### config.mk
export PLATFORM = ihp-sg13g2
export DESIGN_NAME = display_msg_buffer
export DESIGN_NICKNAME = d
export VERILOG_FILES = /design/src/rtl/display_msg_buffer.sv
export SDC_FILE = /design/constraint.sdc
export NUM_CORES = 2
export LEC_CHECK = 0
export BUFFER_PORTS_ARGS = -buffer_cell sg13g2_buf_2
export CORE_UTILIZATION = 50
export CTS_CLUSTER_DIAMETER = 200
export DETAILED_ROUTE_END_ITERATION = 10
export GPL_TIMING_DRIVEN = 0
export PLACE_DENSITY = 0.8
export SLEW_MARGIN = 20
export SYNTH_ARGS = -nofsm -noshare
export SYNTH_HDL_FRONTEND = slang
export SYNTH_SLANG_ARGS = --single-unit
export TNS_END_PERCENT = 20
### constraint.sdc
create_clock -name clk -period 2.1 [get_ports clk]
set_input_delay 0.42 -clock clk [delete_from_list [all_inputs] [get_ports clk]]
set_output_delay 0.42 -clock clk [all_outputs]
set_load 0.02 [all_outputs]
### src/rtl/display_msg_buffer.sv
// rtl/display_msg_buffer.sv - timestamped display-record FIFO with 64-bit word serializer
//
// Checkers and assertion sites post display records: message ID, severity and up to
// MAX_ARGS argument words. Each accepted record is stamped with the free-running cycle
// counter, queued, and streamed to the host as:
//   word 0 : header {sev[63:62], nargs[61:60], 28'b0, id zero-extended to 32 bits}
//   word 1 : timestamp
//   word 2+: arg0 .. arg(nargs-1), with out_last on the final word
//
// Ports:
//   clk, rst_n          clock, asynchronous active-low reset
//   msg_valid/ready     producer handshake
//   msg_id/sev/nargs    record fields (nargs above MAX_ARGS is clamped)
//   msg_args            argument i in bits [i*ARG_W +: ARG_W]
//   out_valid/ready     host stream handshake
//   out_data/out_last   serialized word and end-of-message marker
//   cycle_count         free-running 64-bit cycle counter
//   error_seen          sticky, set once an ERROR/FATAL record is accepted
//   msg_count           accepted records, saturating
//   drop_count          discarded records, saturating (drop mode only, else 0)
//
// Build option: DISPBUF_DROP_EN - never stall producers; records offered while the
// FIFO is full are discarded and counted in drop_count.

module display_msg_buffer #(
  parameter int DEPTH    = 16,
  parameter int MAX_ARGS = 2,
  parameter int ARG_W    = 64,
  parameter int ID_W     = 16
) (
  input  logic                      clk,
  input  logic                      rst_n,
  input  logic                      msg_valid,
  output logic                      msg_ready,
  input  logic [ID_W-1:0]           msg_id,
  input  logic [1:0]                msg_sev,
  input  logic [1:0]                msg_nargs,
  input  logic [MAX_ARGS*ARG_W-1:0] msg_args,
  output logic                      out_valid,
  input  logic                      out_ready,
  output logic [ARG_W-1:0]          out_data,
  output logic                      out_last,
  output logic [63:0]               cycle_count,
  output logic                      error_seen,
  output logic [15:0]               msg_count,
  output logic [15:0]               drop_count
);

  localparam int PTR_W  = $clog2(DEPTH);
  localparam int CNT_W  = PTR_W + 1;
  localparam int ARGS_W = MAX_ARGS * ARG_W;
  localparam logic [1:0] MAX_NARGS = 2'(MAX_ARGS);

  // Record storage, one slot per message.
  logic [1:0]        mem_sev   [DEPTH];
  logic [ID_W-1:0]   mem_id    [DEPTH];
  logic [1:0]        mem_nargs [DEPTH];
  logic [ARGS_W-1:0] mem_args  [DEPTH];
  logic [63:0]       mem_ts    [DEPTH];

  logic [PTR_W-1:0] rd_ptr;
  logic [PTR_W-1:0] wr_ptr;
  logic [CNT_W-1:0] count;
  logic             full;
  logic             push;
  logic             pop;
  logic [1:0]       nargs_clamped;

  // Serializer: widx is the index of the word currently held in the output register.
  logic [2:0]       widx;
  logic             load;
  logic [PTR_W-1:0] sel_ptr;
  logic [2:0]       sel_idx;
  logic [1:0]       sel_sev;
  logic [ID_W-1:0]  sel_id;
  logic [1:0]       sel_nargs;
  logic [ARGS_W-1:0] sel_args;
  logic [63:0]      sel_ts;
  logic [ARG_W-1:0] next_word;
  logic             next_last;

  assign full          = (count == CNT_W'(DEPTH));
  assign nargs_clamped = (msg_nargs > MAX_NARGS) ? MAX_NARGS : msg_nargs;

`ifdef DISPBUF_DROP_EN
  logic drop;

  assign msg_ready = 1'b1;
  assign push      = msg_valid && !full;
  assign drop      = msg_valid && full;

  always_ff @(posedge clk or negedge rst_n) begin
    if (!rst_n) begin
      drop_count <= '0;
    end else if (drop && drop_count != 16'hFFFF) begin
      drop_count <= drop_count + 16'd1;
    end
  end
`else
  // No bypass when full: a pop in the same cycle only frees the slot for the next one.
  assign msg_ready  = !full;
  assign push       = msg_valid && !full;
  assign drop_count = '0;
`endif

  // Storage needs no reset; the pointers and count define what is valid.
  always_ff @(posedge clk) begin
    if (push) begin
      mem_sev[wr_ptr]   <= msg_sev;
      mem_id[wr_ptr]    <= msg_id;
      mem_nargs[wr_ptr] <= nargs_clamped;
      mem_args[wr_ptr]  <= msg_args;
      mem_ts[wr_ptr]    <= cycle_count;
    end
  end

  always_ff @(posedge clk or negedge rst_n) begin
    if (!rst_n) begin
      wr_ptr <= '0;
      rd_ptr <= '0;
      count  <= '0;
    end else begin
      if (push) begin
        wr_ptr <= wr_ptr + PTR_W'(1);
      end
      if (pop) begin
        rd_ptr <= rd_ptr + PTR_W'(1);
      end
      case ({push, pop})
        2'b10:   count <= count + CNT_W'(1);
        2'b01:   count <= count - CNT_W'(1);
        default: count <= count;
      endcase
    end
  end

  // Decide what the output register loads next. On the final word of the head record
  // the next record (if already queued) is loaded straight away so back-to-back
  // records stream without a gap.
  always_comb begin
    pop     = 1'b0;
    load    = 1'b0;
    sel_ptr = rd_ptr;
    sel_idx = 3'd0;
    if (!out_valid) begin
      load = (count != '0);
    end else if (out_ready) begin
      if (out_last) begin
        pop     = 1'b1;
        sel_ptr = rd_ptr + PTR_W'(1);
        load    = (count > CNT_W'(1));
      end else begin
        load    = 1'b1;
        sel_idx = widx + 3'd1;
      end
    end
  end

  assign sel_sev   = mem_sev[sel_ptr];
  assign sel_id    = mem_id[sel_ptr];
  assign sel_nargs = mem_nargs[sel_ptr];
  assign sel_args  = mem_args[sel_ptr];
  assign sel_ts    = mem_ts[sel_ptr];

  function automatic logic [ARG_W-1:0] word_sel(
    input logic [1:0]        sev,
    input logic [ID_W-1:0]   id,
    input logic [1:0]        na,
    input logic [ARGS_W-1:0] args,
    input logic [63:0]       ts,
    input logic [2:0]        idx
  );
    logic [63:0]      hdr;
    logic [ARG_W-1:0] w;
    logic [2:0]       ai;
    hdr = {sev, na, 28'd0, 32'(id)};
    w   = '0;
    ai  = idx - 3'd2;
    case (idx)
      3'd0:    w = ARG_W'(hdr);
      3'd1:    w = ARG_W'(ts);
      default: begin
        for (int k = 0; k < MAX_ARGS; k++) begin
          if (ai == 3'(k)) begin
            w = args[k*ARG_W +: ARG_W];
          end
        end
      end
    endcase
    return w;
  endfunction

  assign next_word = word_sel(sel_sev, sel_id, sel_nargs, sel_args, sel_ts, sel_idx);
  assign next_last = (sel_idx == ({1'b0, sel_nargs} + 3'd1));

  // Registered output stage; holds steady while stalled.
  always_ff @(posedge clk or negedge rst_n) begin
    if (!rst_n) begin
      out_valid <= 1'b0;
      out_data  <= '0;
      out_last  <= 1'b0;
      widx      <= '0;
    end else if (load) begin
      out_valid <= 1'b1;
      out_data  <= next_word;
      out_last  <= next_last;
      widx      <= sel_idx;
    end else if (out_valid && out_ready) begin
      out_valid <= 1'b0;
    end
  end

  always_ff @(posedge clk or negedge rst_n) begin
    if (!rst_n) begin
      cycle_count <= '0;
      error_seen  <= 1'b0;
      msg_count   <= '0;
    end else begin
      cycle_count <= cycle_count + 64'd1;
      if (push && msg_sev[1]) begin
        error_seen <= 1'b1;
      end
      if (push && msg_count != 16'hFFFF) begin
        msg_count <= msg_count + 16'd1;
      end
    end
  end

endmodule

==> summary.log <==
[run_status] status complete, but fails checks
[run_status] violations in the final reports max-fanout violations, negative setup slack
[logic_synthesis] commonest cells in the synthesized netlist sg13g2_mux2_1 (3763), sg13g2_dfrbpq_1 (3555), sg13g2_o21ai_1 (623), sg13g2_buf_1 (578), sg13g2_buf_2 (551)
[power] Switch Pwr 99.3 mW
[power] power share of the combinational group 39.0%
[power] Clock power frac 18.2%
[logic_synthesis] top_reg_cell synth sg13g2_dfrbpq_1
[place] Buffers on Ports 150
[logic_synthesis] area of the mapped netlist 308000 um2
[logic_synthesis] post-synthesis sequential area ratio 56.6%
[global_routing] maximum number of pins on one net before global-route repair 17
[routing] Metal2 layer wirelength in the final routing 453000 um
[routing] iteration-0 DRC count of the detailed router 23606
[floorplanning] number of tap cells inserted 0
[global_routing] Metal2 demand-to-capacity share in global routing 44.2%
[logic_synthesis] number of standard cells after synthesis 12650
[setup_path] data arrival time of the critical path 3.82 ns
[sta] crit share post-route 163%
[power] switching share of power 31.7%
[power] internal cell power 214 mW
[floorplanning] floorplan die area 672000 um2
[setup_path] Critical Path Source Type flop
[sta] count of final max-slew check failures 0
[sta] max frequency 0.292 GHz
[sta] unrepaired setup endpoints after global routing yes
[place] Setup Slack @ Placement -4.34 ns
[power] cell area power density 799 nW/um2
[logic_synthesis] mean instance size in the synthesized netlist 24.3 um2
[routing] Metal4 routed wirelength 274000 um
[sta] count of final setup violators 2169
[sta] crit path time final 3.42 ns
[setup_path] path type of the worst setup path flop to flop
[routing] vias post-DR 146961
[setup_path] CP Max Fanout 8
[clocking] clock transition at the register clock pins on the worst setup and hold paths after CTS 0.03 ns
[clocking] cell at the root of the clock tree sg13g2_buf_16
[floorplanning] I/O pins 316
[setup_path] Crit path required time 2.50 ns
[sta] Max-Slew Margin vs Limit 44.6%
[routing] antenna-violating nets left 0
[power] peak ir drop on the vdd network 29900 uV
[place] gp weighted congestion 0.745
[clocking] clock sinks 3555
[global_routing] wire length of the first global-routing pass 1650000 um
[sta] Post-Route Hold Slack 0.164 ns
[logic_synthesis] dominant cells by area after synthesis sg13g2_dfrbpq_1 (57%), sg13g2_mux2_1 (22%), sg13g2_mux4_1 (5.7%)
[place] estimated wirelength of the detail-placed design 1050000 um
[sta] pins over their fanout limit 15
[routing] TritonRoute pass-1 iters 11
[worst_hold_path] Hold/Removal Path Class input pin to flop
[logic_synthesis] area fraction of the dominant cell type after synthesis 56.6%
[floorplanning] overall die height 820 um
[layout] number of nets in the final layout 18560
[routing] Detailed Route WL 1360000 um
[setup_path] r2r setup slk -1.32 ns
[clocking] clock buffer depth 4
[layout] layout filler cell count 25972
[routing] per-cell via count in the routed design 7.96
[global_routing] sum of overflow across all layers after global routing 0
[power] cell leakage power 17500 nW
[routing] Routed WL per cell 73.4 um
[logic_synthesis] register bit total from synthesis 3555
[logic_synthesis] distinct cell type count after synthesis 40
[layout] ratio of cells with drive above 1 in the final layout 14.3%
[sta] fin worst setup slack -1.32 ns
[power] register share of total power 42.8%
[clocking] CTS H-tree lvls 6
[floorplanning] core box area 614000 um2
[clocking] TritonCTS Buffers 515
[run] number of max-capacitance violations reported 0
[floorplanning] die extent in x 820 um
[sta] actual transition at the worst max-transition pin 1.39 ns
[floorplanning] standard-cell rows 207
[floorplanning] Initial Utilization 50.2%
[global_routing] Metal3 capacity usage during global routing 37.4%
[global_routing] Metal4 Track Usage GR 13.4%
[global_routing] Most Crowded Layer GR Metal2
[global_routing] total global routing track utilization 24.5%
[routing] WL Metal3 538000 um
[sta] Layout Skew 0.0414 ns
[global_routing] number of antenna violations at the first check in global routing 69
[logic_synthesis] top cell type by total area after synthesis sg13g2_dfrbpq_1
[logic_synthesis] synthesis warning total 1
[setup_path] element type at the critical path end flop
[clocking] clock tree from TritonCTS done
[sta] final hold violation count 0
[routing] DR DRC count 0
[clocking] latest clock arrival within the worst-skew pair 0.55 ns
[global_routing] vias in the first global route 129065
[logic_synthesis] dominant cell by count in the synthesized netlist sg13g2_mux2_1
[layout] Syn-to-layout area delta 27.4%
[critical path, cell delays in order, from the launching register on]
cell and delay (ns):
sg13g2_dfrbpq_2 0.23, sg13g2_nand4_1 0.06, sg13g2_buf_4 0.12, sg13g2_buf_1 0.11
sg13g2_buf_2 0.15, sg13g2_buf_4 0.18, sg13g2_buf_2 0.16, sg13g2_buf_4 0.18
sg13g2_buf_2 0.19, sg13g2_buf_4 0.21, sg13g2_a221oi_1 0.11, sg13g2_o21ai_1 0.47
sg13g2_o21ai_1 0.49, sg13g2_nor3_2 0.49, sg13g2_a221oi_1 0.10
[per-stage QoR]
step                      std cells  power [mW]  cell area (um2)  TNS [ns]  util (%)
after floorplan               16056         180           333000         0         -
after global placement        16206         218           334000   -485.10      54.4
after detailed placement      17392         230           343000  -1617.02      55.8
after CTS                     18244         299           383000   -855.38      62.5
after global routing          18432         313           392000   -635.23      63.8
final                         18470         313           392000   -551.27      63.9
[cell type report]
class | count | area [um2] | share of cell area [%]
sequential | 3555 | 174000 | 44.4
multi-input combinational | 7494 | 118000 | 30.2
timing repair buffer | 1876 | 29400 | 7.51
tie | 3408 | 24700 | 6.31
clock buffer | 519 | 23500 | 6.00
buffer | 1460 | 21000 | 5.36
inverter | 98 | 593 | 0.151
antenna | 59 | 321 | 0.0819
clock inverter | 1 | 10.9 | 0.00278
[per-layer routing]
layer	vias up	part of all wire [%]
Metal1	57512	-
Metal2	69125	33
Metal3	16055	40
Metal4	4269	20
Metal5	-	6.7
[path summary, 6_finish.rpt]
kind,start,cells past startpoint,end
setup reg to reg,out_valid,14,out_data[11]
max in group asynchronous,rst_n,5,out_data[49]
hold / removal,msg_args[22],2,mem_args[5][22]
min in group asynchronous,rst_n,3,cycle_count[15]
setup / recovery,out_valid,14,out_data[11]
hold reg to reg,out_data[10],2,out_data[10]
[kinds of logic (layout without fill, tap and decap cells)]
family	Yosys count	after routing	synth area share [%]
multiplexers	4225	4225	27.9
flip-flops	3555	3555	56.6
AND/OR/NAND/NOR	1714	1714	4.86
buffers and inverters	1599	3954	5.28
AO/OA/AOI/OAI	1464	1464	4.95
XOR/XNOR	91	91	0.429
other	2	3467	0.00472
[flip-flops by register name, summed over array words and instances (netlist names), 5 cells and up]
name	flops
mem_args	2048
mem_ts	1024
mem_id	256
cycle_count	64
out_data	64
mem_nargs	32
mem_sev	32
msg_count	16
count	5
[cells in the final DEF, fill, tap and decap left out, types with 51 or more instances in the layout]
| cell | synthesis | final |
|---|---|---|
| sg13g2_a21oi_1 | 314 | 272 |
| sg13g2_a221oi_1 | 261 | 261 |
| sg13g2_a22oi_1 | 239 | 239 |
| sg13g2_and2_1 | 114 | 111 |
| sg13g2_antennanp | 0 | 59 |
| sg13g2_buf_1 | 578 | 1385 |
| sg13g2_buf_16 | 6 | 869 |
| sg13g2_buf_2 | 551 | 665 |
| sg13g2_buf_4 | 262 | 358 |
| sg13g2_buf_8 | 104 | 527 |
| sg13g2_dfrbpq_1 | 3555 | 3544 |
| sg13g2_dlygate4sd3_1 | 0 | 51 |
| sg13g2_inv_1 | 95 | 94 |
| sg13g2_mux2_1 | 3763 | 3739 |
| sg13g2_mux4_1 | 462 | 462 |
| sg13g2_nand2_1 | 460 | 423 |
| sg13g2_nand2b_1 | 112 | 110 |
| sg13g2_nand3_1 | 237 | 237 |
| sg13g2_nand4_1 | 77 | 77 |
| sg13g2_nor2_1 | 314 | 289 |
| sg13g2_nor3_1 | 179 | 168 |
| sg13g2_o21ai_1 | 623 | 623 |
| sg13g2_tiehi | 1 | 3392 |
| sg13g2_xnor2_1 | 66 | 66 |
[power by group through the flow]
stage	Sequential [mW]	Clock [mW]	Combinational, mW
detailed placement	134	0	96.4
global placement	133	0	85.5
CTS	133	55.5	111
global route	135	57.9	120
finish	134	57.2	122
floorplan	130	0	50.2
[repair_timing]
action | CTS | global route
gates resized for setup | 1795 | 971
pin swaps | 233 | 237
hold buffers | 50 | 1
hold endpoints to repair | 201 | 1
setup buffers | 295 | 202
setup endpoints to repair | 3240 | 2977
cloned | 0 | 0
Power figures use the tool's default switching activity.
